--- config.mk ---
export PLATFORM = ihp-sg13g2
export DESIGN_NAME = tile_blitter
export DESIGN_NICKNAME = d
export VERILOG_FILES = /design/src/rtl/tile_blit_pkg.sv /design/src/rtl/tile_rom_fetch.sv /design/src/rtl/tile_blitter.sv
export SDC_FILE = /design/constraint.sdc
export NUM_CORES = 1
export LEC_CHECK = 0
export BUFFER_PORTS_ARGS = -buffer_cell sg13g2_buf_4
export CORE_MARGIN = 20
export CORE_UTILIZATION = 44
export CTS_BUF_LIST = sg13g2_buf_2
export DETAILED_ROUTE_END_ITERATION = 8
export HOLD_SLACK_MARGIN = 0.1
export PLACE_DENSITY = 0.68
export SYNTH_ARGS = -nofsm -noshare
export SYNTH_HDL_FRONTEND = slang
export SYNTH_SLANG_ARGS = --single-unit
--- constraint.sdc ---
create_clock -name clk -period 1.8 [get_ports clk]
set_input_delay 0.18 -clock clk [delete_from_list [all_inputs] [get_ports clk]]
set_output_delay 0.18 -clock clk [all_outputs]
set_load 0.1 [all_outputs]
--- src/rtl/tile_blit_pkg.sv ---
// Shared types and helpers for the tile blitter: FSM states, pixel payload, mirroring.
package tile_blit_pkg;

    typedef enum logic [1:0] {
        ST_IDLE  = 2'd0,
        ST_FETCH = 2'd1,
        ST_EMIT  = 2'd2,
        ST_DONE  = 2'd3
    } state_t;

    localparam int unsigned BYTES_PER_PIXEL = 3;

    typedef struct packed {
        logic [7:0] r;
        logic [7:0] g;
        logic [7:0] b;
    } rgb_t;

    // Maps a tile-local index onto its on-screen offset, optionally mirrored.
    function automatic logic [31:0] mirror_coord(input logic [31:0] idx,
                                                 input logic [31:0] size,
                                                 input logic        flip);
        return flip ? (size - 32'd1 - idx) : idx;
    endfunction

endpackage

--- src/rtl/tile_rom_fetch.sv ---
// Byte sequencer: reads the R,G,B bytes of one pixel from a byte ROM with ROM_LAT wait states.
module tile_rom_fetch
    import tile_blit_pkg::*;
#(
    parameter int unsigned ADDR_W  = 12,
    parameter int unsigned ROM_LAT = 1
) (
    input  logic              clk,
    input  logic              resetn,
    input  logic              kick,
    input  logic              clear,
    input  logic [ADDR_W-1:0] pix_base,
    output logic [ADDR_W-1:0] rom_addr,
    input  logic [7:0]        rom_data,
    output rgb_t              rgb_c,
    output logic              cap_done_c
);

    localparam int unsigned WAIT_W = (ROM_LAT > 0) ? $clog2(ROM_LAT + 1) : 1;

    logic              active_q;
    logic [1:0]        byte_q;
    logic [WAIT_W-1:0] wait_q;
    logic [7:0]        r_q;
    logic [7:0]        g_q;
    logic              cap_c;

    // A byte is captured on the edge closing its last presentation cycle.
    assign cap_c      = active_q && (wait_q == WAIT_W'(ROM_LAT));
    assign cap_done_c = cap_c && (byte_q == 2'(BYTES_PER_PIXEL - 1));
    assign rgb_c      = rgb_t'({r_q, g_q, rom_data});

    always_ff @(posedge clk or negedge resetn) begin
        if (!resetn) begin
            active_q <= 1'b0;
            byte_q   <= 2'd0;
            wait_q   <= '0;
            rom_addr <= '0;
            r_q      <= 8'd0;
            g_q      <= 8'd0;
        end else if (clear) begin
            active_q <= 1'b0;
        end else if (kick) begin
            active_q <= 1'b1;
            byte_q   <= 2'd0;
            wait_q   <= '0;
            rom_addr <= pix_base;
        end else if (cap_c) begin
            case (byte_q)
                2'd0:    r_q <= rom_data;
                2'd1:    g_q <= rom_data;
                default: ;
            endcase
            rom_addr <= rom_addr + ADDR_W'(1);
            wait_q   <= '0;
            byte_q   <= byte_q + 2'd1;
            if (cap_done_c) begin
                active_q <= 1'b0;
            end
        end else if (active_q) begin
            wait_q <= wait_q + WAIT_W'(1);
        end
    end

endmodule

--- src/rtl/tile_blitter.sv ---
// Tile-to-framebuffer blitter with mirroring, pixel handshake and abort.
// Optional colour-key transparency is enabled by defining TILE_BLIT_KEY_EN.
module tile_blitter
    import tile_blit_pkg::*;
#(
    parameter int unsigned TILE_W  = 8,
    parameter int unsigned TILE_H  = 8,
    parameter int unsigned COORD_W = 8,
    parameter int unsigned ADDR_W  = 12,
    parameter int unsigned ROM_LAT = 1
) (
    input  logic               clk,
    input  logic               resetn,
    input  logic               start,
    input  logic               abort,
    input  logic [ADDR_W-1:0]  base_addr,
    input  logic [COORD_W-1:0] x_pos,
    input  logic [COORD_W-1:0] y_pos,
    input  logic               flip_x,
    input  logic               flip_y,
    input  logic [23:0]        key_rgb,
    output logic [ADDR_W-1:0]  rom_addr,
    input  logic [7:0]         rom_data,
    output logic               pix_valid,
    input  logic               pix_ready,
    output logic [COORD_W-1:0] pix_x,
    output logic [COORD_W-1:0] pix_y,
    output logic [23:0]        pix_rgb,
    output logic               busy,
    output logic               done
);

    localparam int unsigned C_W = (TILE_W > 1) ? $clog2(TILE_W) : 1;
    localparam int unsigned R_W = (TILE_H > 1) ? $clog2(TILE_H) : 1;

    state_t             state_q, state_d;
    logic [C_W-1:0]     c_q, c_d;
    logic [R_W-1:0]     r_q, r_d;
    logic [ADDR_W-1:0]  pix_addr_q, pix_addr_d;
    logic [COORD_W-1:0] x0_q, x0_d, y0_q, y0_d;
    logic               fx_q, fx_d, fy_q, fy_d;
    logic               pix_valid_d, done_d, busy_d;
    logic [COORD_W-1:0] pix_x_d, pix_y_d;
    logic [23:0]        pix_rgb_d;
    logic               kick_c, clear_c, cap_done_c, keyed_c, advance_c, last_c;
    logic [ADDR_W-1:0]  kick_addr_c;
    rgb_t               fetch_rgb_c;

    tile_rom_fetch #(
        .ADDR_W  (ADDR_W),
        .ROM_LAT (ROM_LAT)
    ) u_fetch (
        .clk        (clk),
        .resetn     (resetn),
        .kick       (kick_c),
        .clear      (clear_c),
        .pix_base   (kick_addr_c),
        .rom_addr   (rom_addr),
        .rom_data   (rom_data),
        .rgb_c      (fetch_rgb_c),
        .cap_done_c (cap_done_c)
    );

`ifdef TILE_BLIT_KEY_EN
    assign keyed_c = (fetch_rgb_c == rgb_t'(key_rgb));
`else
    logic unused_key_c;
    assign unused_key_c = ^key_rgb;
    assign keyed_c      = 1'b0;
`endif

    assign clear_c   = abort && (state_q != ST_IDLE);
    // A keyed pixel sits in EMIT with pix_valid low and advances without a transfer.
    assign advance_c = (state_q == ST_EMIT) && (!pix_valid || pix_ready);
    assign last_c    = (r_q == R_W'(TILE_H - 1)) && (c_q == C_W'(TILE_W - 1));

    always_ff @(posedge clk or negedge resetn) begin
        if (!resetn) begin
            state_q <= ST_IDLE;
        end else begin
            state_q <= state_d;
        end
    end

    always_comb begin
        state_d = state_q;
        case (state_q)
            ST_IDLE:  if (start)      state_d = ST_FETCH;
            ST_FETCH: if (cap_done_c) state_d = ST_EMIT;
            ST_EMIT:  if (advance_c)  state_d = last_c ? ST_DONE : ST_FETCH;
            ST_DONE:                  state_d = ST_IDLE;
            default:                  state_d = ST_IDLE;
        endcase
        if (clear_c) begin
            state_d = ST_IDLE;
        end
    end

    always_comb begin
        pix_valid_d = 1'b0;
        done_d      = 1'b0;
        busy_d      = (state_d != ST_IDLE);
        pix_x_d     = pix_x;
        pix_y_d     = pix_y;
        pix_rgb_d   = pix_rgb;
        kick_c      = 1'b0;
        kick_addr_c = pix_addr_q;
        pix_addr_d  = pix_addr_q;
        c_d         = c_q;
        r_d         = r_q;
        x0_d        = x0_q;
        y0_d        = y0_q;
        fx_d        = fx_q;
        fy_d        = fy_q;
        if (!clear_c) begin
            case (state_q)
                ST_IDLE: begin
                    if (start) begin
                        kick_c      = 1'b1;
                        kick_addr_c = base_addr;
                        pix_addr_d  = base_addr;
                        x0_d        = x_pos;
                        y0_d        = y_pos;
                        fx_d        = flip_x;
                        fy_d        = flip_y;
                        c_d         = '0;
                        r_d         = '0;
                    end
                end
                ST_FETCH: begin
                    if (cap_done_c) begin
                        pix_valid_d = !keyed_c;
                        pix_x_d = x0_q + COORD_W'(mirror_coord(32'(c_q), 32'(TILE_W), fx_q));
                        pix_y_d = y0_q + COORD_W'(mirror_coord(32'(r_q), 32'(TILE_H), fy_q));
                        pix_rgb_d = fetch_rgb_c;
                    end
                end
                ST_EMIT: begin
                    if (!advance_c) begin
                        pix_valid_d = 1'b1;
                    end else if (last_c) begin
                        done_d = 1'b1;
                    end else begin
                        kick_c      = 1'b1;
                        kick_addr_c = pix_addr_q + ADDR_W'(BYTES_PER_PIXEL);
                        pix_addr_d  = kick_addr_c;
                        if (c_q == C_W'(TILE_W - 1)) begin
                            c_d = '0;
                            r_d = r_q + R_W'(1);
                        end else begin
                            c_d = c_q + C_W'(1);
                        end
                    end
                end
                default: ;
            endcase
        end
    end

    always_ff @(posedge clk or negedge resetn) begin
        if (!resetn) begin
            pix_valid  <= 1'b0;
            done       <= 1'b0;
            busy       <= 1'b0;
            pix_x      <= '0;
            pix_y      <= '0;
            pix_rgb    <= 24'd0;
            pix_addr_q <= '0;
            c_q        <= '0;
            r_q        <= '0;
            x0_q       <= '0;
            y0_q       <= '0;
            fx_q       <= 1'b0;
            fy_q       <= 1'b0;
        end else begin
            pix_valid  <= pix_valid_d;
            done       <= done_d;
            busy       <= busy_d;
            pix_x      <= pix_x_d;
            pix_y      <= pix_y_d;
            pix_rgb    <= pix_rgb_d;
            pix_addr_q <= pix_addr_d;
            c_q        <= c_d;
            r_q        <= r_d;
            x0_q       <= x0_d;
            y0_q       <= y0_d;
            fx_q       <= fx_d;
            fy_q       <= fy_d;
        end
    end

endmodule

==> results.tsv, run 1 <==
stage	metric	value	unit
placement	portBuffers	97	
placement	place_hpwl	14.84	mm
drt	wl_metal2	10.83	mm
run	max_cap_violations	0	
synthesis	synth.distinct_cells	32	
clocking	cts_resized	0	
drt	ant_nets	0	
timing	relSlewSlack	0.8674	
power	p_comb_frac	0.390	
setup_path	critical_path_arrival	1.93	ns
setup_path	cp_slowest_stage_delay	0.26	ns
power	vdd_drop_max	8.348	mV
global_route	track_usage	0.07433	
timing	period_needed	1.623	ns
timing	slew_violations	0	
timing	skew	0.01815	ns
timing	drv_fanout	1	
setup_path	end_kind	flop	
drt	routed_wirelength	20.15	mm
synthesis	synth.most_common_cell	dfrbpq_1	
outcome	violations	max-fanout violations	
setup_path	path_buf_inv	2	
clocking	cts.clk_slew.worst_paths	0.06	ns
synthesis	synth.top_cells.by_count	dfrbpq_1, mux2_1, nand2_1, o21ai_1, nor2_1	
power	power_density	846.6	mW/mm^2
power	clkPwrFrac	0.114	
power	internal_power	6.881	mW
synthesis	syn-num-nets	603	
floorplanning	pin_count	122	
synthesis	synth-xor-area-share	0.05823	
clocking	cts_setup_buffers	0	
power	switching_share	0.3645	
floorplanning	die_x	192.4	um
finish	final_area	0.01279	sq mm
hold_path	hold-path-cell-count	5	
synthesis	synth-simple-area-share	0.1493	
setup_path	cp_max_fo	8	
timing	final_hold_viol_count	0	
drt	drt_first_pass_iters	4	
drt	drtIter0Drc	221	
setup_path	crit_cells	8	
synthesis	synth_compound_area_frac	0.09281	
global_route	first_global_vias	4871	
finish	drive_above_1_share	0.2077	
setup_path	crit_required	2.11	ns
clocking	cts_buffer_depth	3	
drt	drc	0	
power	power	10.83	mW
global_route	grt_start_max_net_pins	17	
synthesis	synthCells	536	
clocking	htreeDepth	5	
synthesis	syn_avg_cell_area	19.07	sq um
finish	nNetsFinal	810	
clocking	cts_tree	built	
synthesis	synthFlopType	dfrbpq_1	
finish	fin_util	0.5703	
outcome	status	finished, violations left	
synthesis	synth_top_area_share	0.5417	
synthesis	synth_largest_area_cell	dfrbpq_1	
floorplanning	rows	39	
finish	n_antenna_cell	0	
timing	worstMarginPinSlew	0.3325	ns
global_route	antenna_found_initial	0	
synthesis	synth_mux_area_frac	0.1047	
setup_path	path_delay_family	compound AO/OA/AOI/OAI gates	
drt	wl_metal4	245	um
drt	vias_per_cell	6.038	
clocking	clock_sinks	113	
power	p_sw	3.947	mW
setup_path	worstSetupPathType	flop to flop	
global_route	grt_pass1_wl	31.64	mm
synthesis	netlist_area	0.01022	sq mm
timing	rsz0062_at_grt	no	
synthesis	ys_seq_area_frac	0.5417	
floorplanning	die_h	192.4	um
drt	num_vias	4565	
setup_path	crit_chain	and4_1 > a221oi_1 > buf_1 > buf_1 > nand2b_1 > xnor2_1 > a221oi_1 > a21oi_1	
setup_path	rr_worst_depth	8	
placement	place_congestion	0.5039	
clocking	root_buffer	buf_2	
clocking	cts.hold.buffers_added	38	
hold_path	hp-class	input pin to flop	
setup_path	startpoint_type	flop	
floorplanning	coreArea	0.02243	sq mm
clocking	cts_buffers	49	
floorplanning	initial_utilization	0.4556	
synthesis	yosys-top-cells-area	dfrbpq_1, mux2_1, xnor2_1, o21ai_1, nand2_1	
finish	area_delta_synth_final	25.16	%
synthesis	synth_comb_area_leader	simple AND/OR/NAND/NOR gates	
placement	postPlaceCellArea	0.01161	sq mm
setup_path	slowest_stage	dfrbpq_1	
floorplanning	die_area	0.03702	sq mm
timing	tns	0	ns
synthesis	yosysWarnings	1	
timing	setup_viol	0	
clocking	insertion_delay	0.43	ns
drt	wl_metal3	9.070	mm
synthesis	ys_seq_elements	113	
power	p_leak	690.3	nW
floorplanning	taps	0	
global_route	overflow	0	
timing	fmax	0.6160	GHz
drt	wire_per_inst	26.65	um
timing	period_share	0.9019	
power	seqPwrFrac	0.496	
==> final timing paths <==
check	start	end	slack, ns
max	c_q[1]$_DFFE_PN0P_	pix_addr_q[2]$_DFFE_PN0N_	0.18
min	base_addr[2]	pix_addr_q[2]$_DFFE_PN0N_	0.15
max reg2reg	c_q[1]$_DFFE_PN0P_	pix_addr_q[2]$_DFFE_PN0N_	0.18
min reg2reg	pix_y[5]$_DFFE_PN0P_	pix_y[5]$_DFFE_PN0P_	0.29
max in group asynchronous	resetn	x0_q[4]$_DFFE_PN0P_	0.90
min in group asynchronous	resetn	pix_addr_q[5]$_DFFE_PN0N_	0.47
==> placed cells by master, fill, tap and decap left out, drive strengths merged <==
master / n
or4: 3
nor2b: 9
buf: 203
dfrbpq: 113
nand4: 14
nand2b: 8
nor3: 8
mux2: 59
xnor2: 29
dlygate4sd3: 40
inv: 34
or2: 9
a21o: 10
and3: 5
or3: 1
nor2: 30
a221oi: 7
a21oi: 23
and2: 17
a22oi: 12
xor2: 12
nand2: 42
nor4: 1
and4: 4
o21ai: 42
nand3: 21
==> sequential cells by signal, indices dropped and copies added (netlist names), 3 cells and up <==
register and count:
pix_y 8, u_fetch.r_q 8, pix_addr_q 12, pix_rgb 24, x0_q 8, r_q 3, u_fetch.rom_addr 12, y0_q 8
u_fetch.g_q 8, c_q 3, pix_x 8
==> cell type report <==
type | instances | area, sq um
multi-input combinational | 366 | 4140
inverter | 19 | 105.2
clock buffer | 49 | 444.5
sequential | 113 | 5536
clock inverter | 15 | 81.65
fill | 1192 | 9640
timing repair buffer | 194 | 2484
==> logic make-up after synthesis <==
| logic type | after synthesis |
|---|---|
| simple gates | 172 |
| flops | 113 |
| compound gates | 94 |
| mux | 59 |
| buf+inv | 57 |
| xor+xnor | 41 |
==> power by group through the flow <==
stage	Sequential, mW	Clock, mW	Combinational, mW
floorplan	6.79	0	1.69
detailed placement	5.42	0	4.16
global placement	5.38	0	4.11
CTS	5.37	1.26	4.24
finish	5.37	1.24	4.22
global route	5.47	1.41	4.48
==> worst register-to-register path: stages (launching register included) <==
cell and delay (ns):
dfrbpq_1 0.26, and4_1 0.13, a221oi_1 0.18, buf_1 0.17
buf_1 0.18, nand2b_1 0.10, xnor2_1 0.10, a221oi_1 0.26
a21oi_1 0.12
==> through the flow <==
| stage | hold slack (ns) | worst slack (ns) | std cells |
|---|---|---|---|
| 2_1_floorplan | 0.2756 | 0.2457 | 536 |
| 3_3_place_gp | 0.2766 | 0.2409 | 652 |
| 3_5_place_dp | 0.2802 | 0.2139 | 652 |
| 4_1_cts | 0.1229 | 0.1862 | 754 |
| 5_1_grt | 0.1022 | 0.05785 | 756 |
| 6_report | 0.1465 | 0.1766 | 756 |
==> routing by layer <==
layer,part of all wire,GRT usage,up-vias
Metal1,-,-,2359
Metal2,0.54,0.1838,2140
Metal3,0.45,0.1204,64
Metal4,0.012,0,2
Metal5,0.00030,0,-
Power figures use the tool's default switching activity.
==> run 2, diff against run 1 <==
Settings changed: PLACE_DENSITY 0.68 to 0.67.
==> run 2 against run 1 <==
Against the previous run:
- the run still ends with max-fanout violations unresolved
- register-to-register slack better by 0.02 ns
- fmax is 1.0% higher
- final area down 0.23%
- setup slack better by 0.017 ns
- die area is the same
- largest power group unchanged
==> results.tsv, run 2 (same netlist as run 1, synthesis figures left out) <==
stage	metric	value	unit	change
power	p_leak	695.1	nW	+0.70%
timing	tns	0	ns	unchanged
setup_path	cp_slowest_stage_delay	0.26	ns	about the same
floorplanning	die_area	0.03702	sq mm	unchanged
setup_path	crit_start	c_q[1]$_DFFE_PN0P_		
drt	drt_first_pass_iters	4		unchanged
placement	postPlaceCellArea	0.01160	sq mm	-0.11%
setup_path	cp_max_fo	8		unchanged
setup_path	critical_path_arrival	1.91	ns	-0.02 ns
finish	final_area	0.01276	sq mm	-0.23%
timing	fmax	0.6224	GHz	+1.0%
global_route	antenna_found_initial	0		unchanged
global_route	track_usage	0.07467		+0.0003465
finish	drive_above_1_share	0.2042		-0.003428
finish	fillCellCount	1188		-0.34%
timing	drv_fanout	1		unchanged
finish	nNetsFinal	808		-0.25%
timing	slew_violations	0		unchanged
global_route	grt_pass1_wl	31.68	mm	+0.14%
power	vdd_drop_max	9.905	mV	+19%
finish	final_cell_mix	dfrbpq_1, buf_4, mux2_1		
placement	place_congestion	0.5095		+1.1%
clocking	cts.clk_slew.worst_paths	0.05	ns	about the same
finish	top_regs	pix_rgb (24), pix_addr_q (12), u_fetch.rom_addr (12)		
clocking	cts_resized	0		unchanged
drt	wire_per_inst	26.52	um	-0.50%
timing	final_hold_viol_count	0		unchanged
drt	drtIter0Drc	189		-14%
floorplanning	rows	39		unchanged
finish	final_common_cell	dfrbpq_1		
floorplanning	coreArea	0.02243	sq mm	unchanged
hold_path	hp-class	input pin to flop		
finish	n_antenna_cell	0		unchanged
outcome	violations	max-fanout violations		
clocking	cts_buffers	49		unchanged
finish	area_delta_synth_final	24.87	%	
setup_path	ff2ff_setup_slack	0.19	ns	+0.02 ns
drt	num_vias	4453		-2.5%
finish	regMostFlops	pix_rgb		
outcome	status	finished, violations left		
drt	vias_per_cell	5.906		-2.2%
setup_path	slowest_stage	dfrbpq_1		
drt	drc	0		unchanged
power	power	10.80	mW	-0.27%
global_route	overflow	0		unchanged
setup_path	crit_required	2.11	ns	about the same
timing	period_needed	1.607	ns	-0.01672 ns
setup_path	startpoint_type	flop		
placement	portBuffers	97		unchanged
clocking	cts_buffer_depth	3		unchanged
finish	fin_cells	754		-0.26%
global_route	first_global_vias	4785		-1.8%
power	power_density	846.2	mW/mm^2	about the same
setup_path	worstSetupPathType	flop to flop		
floorplanning	die_x	192.4	um	unchanged
floorplanning	die_h	192.4	um	unchanged
drt	ant_nets	0		unchanged
setup_path	cp-endpoint	u_fetch.rom_addr[2]$_DFFE_PN0P_		
timing	relSlewSlack	0.8689		+0.001458
floorplanning	pin_count	122		unchanged
setup_path	end_kind	flop		
hold_path	hold-path-cell-count	5		unchanged
finish	largest_reg_flops	24		unchanged
setup_path	crit_chain	and4_1 > a221oi_1 > buf_1 > buf_1 > nand2b_1 > xnor2_1 > a221oi_1 > o21ai_1		
timing	skew	0.03322	ns	+0.01507 ns
clocking	insertion_delay	0.45	ns	+0.02 ns
run	max_cap_violations	0		unchanged
timing	rsz0062_at_grt	no		
placement	numPlacedInstances	651		-0.15%
timing	period_share	0.8926		-0.009291
clocking	root_buffer	buf_2		
timing	worstMarginPinSlew	0.3288	ns	-0.003656 ns
setup_path	crit_cells	8		unchanged
setup_path	path_buf_inv	2		unchanged
timing	setup_viol	0		unchanged
setup_path	rr_worst_depth	8		unchanged
floorplanning	taps	0		unchanged
clocking	clock_sinks	113		unchanged
clocking	cts_tree	built		
drt	routed_wirelength	20.00	mm	-0.76%
setup_path	path_delay_family	compound AO/OA/AOI/OAI gates		
hold_path	hp-start	base_addr[2]		
clocking	htreeDepth	5		unchanged
global_route	grt_start_max_net_pins	17		unchanged
placement	place_hpwl	14.89	mm	+0.35%
setup_path	regToRegEndpoint	u_fetch.rom_addr[2]$_DFFE_PN0P_		
setup_path	r2r-start	c_q[1]$_DFFE_PN0P_		
clocking	cts_setup_buffers	0		unchanged
floorplanning	initial_utilization	0.4556		unchanged
## run 2: cell count changes in the layout (fill, tap and decap cells not counted)
cell           delta
dlygate4sd3_1     -1
buf_1             +2
buf_2             -3
## run 2: worst register-to-register path, stage by stage (launching register included)
cell and delay (ns):
dfrbpq_1 0.26, and4_1 0.13, a221oi_1 0.19, buf_1 0.19, buf_1 0.19, nand2b_1 0.10
xnor2_1 0.10, a221oi_1 0.23, o21ai_1 0.11
## run 2: how the worst min path moves through the flow
stage | endpoint | slack, ns
after floorplan | busy$_DFF_PN0_ | 0.28
after global placement | pix_x[3]$_DFFE_PN0P_ | 0.28
after detailed placement | pix_x[3]$_DFFE_PN0P_ | 0.28
after CTS | pix_addr_q[2]$_DFFE_PN0N_ | 0.10
after global routing | u_fetch.rom_addr[4]$_DFFE_PN0P_ | 0.10
final | pix_addr_q[2]$_DFFE_PN0N_ | 0.12
## run 2: stage by stage
step / setup WS, ns / hold WS (ns) / utilization
after floorplan: 0.2457 / 0.2756 / -
after global placement: 0.2362 / 0.2789 / 0.5171
after detailed placement: 0.2263 / 0.2840 / 0.5171
after CTS: 0.2217 / 0.1029 / 0.5675
after global routing: 0.1017 / 0.1002 / 0.5690
final: 0.1933 / 0.1243 / 0.5690
## run 2: metal layers
layer | GRT usage | up-vias | wire length [um]
Metal3 | 0.1177 | 57 | 8977
Metal2 | 0.1889 | 2028 | 10750
Metal4 | 0 | 6 | 225
Metal1 | - | 2362 | -
Metal5 | 0 | - | 38
## run 2: report_power, final
group	total, mW	switching, mW	internal, mW
combinational	4.20	2.68	1.52
sequential	5.37	0.562	4.80
clock	1.23	0.675	0.557
## run 2: area by class of cell
type                    instances  area, sq um  share of cell area
clock buffers                  49        444.5             0.03483
clock inverters                15        81.65            0.006397
inverters                      19        105.2            0.008246
multi-input cells             366         4140              0.3244
flip-flops and latches        113         5536              0.4337
repair buffers                192         2455              0.1924
## run 2: timing repair
| item | in CTS | in global routing |
|---|---|---|
| hold buffers | 37 | 2 |
| endpoints found under the setup margin | 0 | 0 |
| hold endpoints to repair | 59 | 2 |
==> run 3, diff against run 2 <==
Clock period 1.8 ns to 1.83 ns, I/O delays scaled along.
==> run 3 against run 2 <==
Against the previous run:
- the run still ends with max-fanout violations unresolved
- fmax increased by 1.1%
- clock power about the same
- critical path depth decreased by 1
- combinational power decreased by 2%
- clock-buffer cell count unchanged
==> results.tsv, run 3 (same netlist as run 1, synthesis figures left out) <==
stage	metric	value	unit	change
outcome	status	finished, violations left		
outcome	violations	max-fanout violations		
timing	drv_fanout	1		unchanged
clocking	cts_resized	0		unchanged
floorplanning	pin_count	122		unchanged
timing	slew_violations	0		unchanged
hold_path	hp-class	input pin to flop		
finish	regMostFlops	pix_rgb		
setup_path	crit_required	2.12	ns	about the same
hold_path	hp-start	base_addr[5]		
power	vdd_drop_max	6.294	mV	-36%
timing	relSlewSlack	0.8751		+0.006237
clocking	htreeDepth	5		unchanged
placement	place_hpwl	14.72	mm	-1.1%
timing	fin_ws	0.2410	ns	+0.04774 ns
clocking	root_buffer	buf_2		
global_route	antenna_found_initial	0		unchanged
global_route	first_global_vias	4662		-2.6%
drt	routed_wirelength	19.73	mm	-1.3%
finish	fin_cells	749		-0.66%
global_route	track_usage	0.07249		-0.002185
floorplanning	die_area	0.03702	sq mm	unchanged
finish	drive_above_1_share	0.2096		+0.005369
clocking	cts.clk_slew.worst_paths	0.05	ns	about the same
clocking	cts_setup_buffers	0		unchanged
setup_path	critical_path_arrival	1.88	ns	-0.03 ns
placement	numPlacedInstances	647		-0.61%
power	p_leak	692.6	nW	-0.35%
setup_path	cp_common_cell	a221oi_1		
timing	setup_viol	0		unchanged
clocking	insertion_delay	0.44	ns	about the same
drt	drtIter0Drc	174		-7.9%
timing	skew	0.02645	ns	-0.006772 ns
floorplanning	die_x	192.4	um	unchanged
finish	area_delta_synth_final	24.53	%	
setup_path	crit_chain	and4_1 > a221oi_1 > buf_1 > buf_2 > nand2b_1 > a221oi_1 > a21oi_1		
floorplanning	die_h	192.4	um	unchanged
timing	period_share	0.8683		-0.02433
placement	dp_slack	0.2601	ns	+0.03378 ns
finish	final_common_cell	dfrbpq_1		
setup_path	slowest_stage	a221oi_1		
drt	ant_nets	0		unchanged
power	power_density	834.4	mW/mm^2	-1.4%
run	max_cap_violations	0		unchanged
setup_path	crit_start	c_q[1]$_DFFE_PN0P_		
global_route	overflow	0		unchanged
finish	nNetsFinal	803		-0.62%
floorplanning	taps	0		unchanged
setup_path	cp_max_fo	8		unchanged
timing	final_hold_viol_count	0		unchanged
finish	largest_reg_flops	24		unchanged
timing	worstMarginPinSlew	0.3132	ns	-0.01564 ns
setup_path	end_kind	flop		
finish	n_antenna_cell	0		unchanged
finish	fin_util	0.5674		-0.001537
clocking	cts_buffers	49		unchanged
clocking	cts_buffer_depth	3		unchanged
finish	top_regs	pix_rgb (24), pix_addr_q (12), u_fetch.rom_addr (12)		
timing	period_needed	1.589	ns	-0.01774 ns
clocking	cts_tree	built		
drt	num_vias	4416		-0.83%
clocking	clock_sinks	113		unchanged
global_route	grt_start_max_net_pins	17		unchanged
floorplanning	rows	39		unchanged
floorplanning	initial_utilization	0.4556		unchanged
placement	portBuffers	97		unchanged
setup_path	worstSetupPathType	flop to flop		
timing	fmax	0.6293	GHz	+1.1%
setup_path	path_buf_inv	2		unchanged
global_route	grt_pass1_wl	30.55	mm	-3.6%
setup_path	path_delay_family	compound AO/OA/AOI/OAI gates		
drt	drt_first_pass_iters	4		unchanged
timing	rsz0062_at_grt	no		
timing	tns	0	ns	unchanged
drt	drc	0		unchanged
power	power	10.62	mW	-1.7%
setup_path	startpoint_type	flop		
setup_path	r2r-start	c_q[1]$_DFFE_PN0P_		
setup_path	cp_slowest_stage_delay	0.27	ns	about the same
drt	wire_per_inst	26.34	um	-0.67%
drt	vias_per_cell	5.896		-0.17%
finish	final_cell_mix	dfrbpq_1, buf_4, mux2_1		
placement	place_congestion	0.5108		+0.26%
floorplanning	coreArea	0.02243	sq mm	unchanged
## run 3: cell count changes in the layout (fill, tap and decap cells not counted), sizes merged
cell         delta
buf             -4
dlygate4sd3     -1
## run 3: routing by layer
layer	track usage	wire, um	part of all wire	up-vias
Metal4	0.0003647	320	0.016	2
Metal2	0.1759	10430	0.53	1986
Metal5	0	2	0.00010	-
Metal3	0.1197	8977	0.46	83
Metal1	-	-	-	2345
## run 3: timing repair
item                                    4_1_cts  5_1_grt
hold buffers                                 38        0
hold endpoints to repair                     60        0
endpoints found under the setup margin        0        0
## run 3: worst paths after layout
kind	slack (ns)	end	cells past startpoint
setup / recovery	0.24	pix_addr_q[1]$_DFFE_PN0N_	7
hold / removal	0.15	pix_addr_q[5]$_DFFE_PN0N_	5
setup reg to reg	0.24	pix_addr_q[1]$_DFFE_PN0N_	7
hold reg to reg	0.30	pix_x[4]$_DFFE_PN0P_	2
max in group asynchronous	0.86	u_fetch.g_q[6]$_DFFE_PN0P_	5
min in group asynchronous	0.36	pix_addr_q[0]$_DFFE_PN0N_	2
## run 3: area by class of cell
| class | instances | area, sq um |
|---|---|---|
| Inverter | 19 | 105.2 |
| Clock buffer | 49 | 444.5 |
| Sequential cell | 113 | 5536 |
| Clock inverter | 15 | 81.65 |
| Multi-Input combinational cell | 366 | 4140 |
| Fill cell | 1201 | 9703 |
| Timing Repair Buffer | 187 | 2420 |
## run 3: power by group
group	switching, mW	internal (mW)	total, mW
combinational	2.63	1.49	4.13
clock	0.666	0.548	1.21
sequential	0.555	4.73	5.28
total	3.85	6.77	10.6
## run 3: per-stage QoR
step	hold WS [ns]	instance area, sq um
floorplan	0.2782	10220
global placement	0.2784	11580
detailed placement	0.2843	11580
CTS	0.1169	12730
global route	0.1023	12730
finish	0.1455	12730
## run 3: worst min-delay path, cell delays in order
cell,delay (ns)
buf_4,0.06
a22oi_1,0.05
nor2_1,0.06
nor2_1,0.07
a21oi_1,0.08
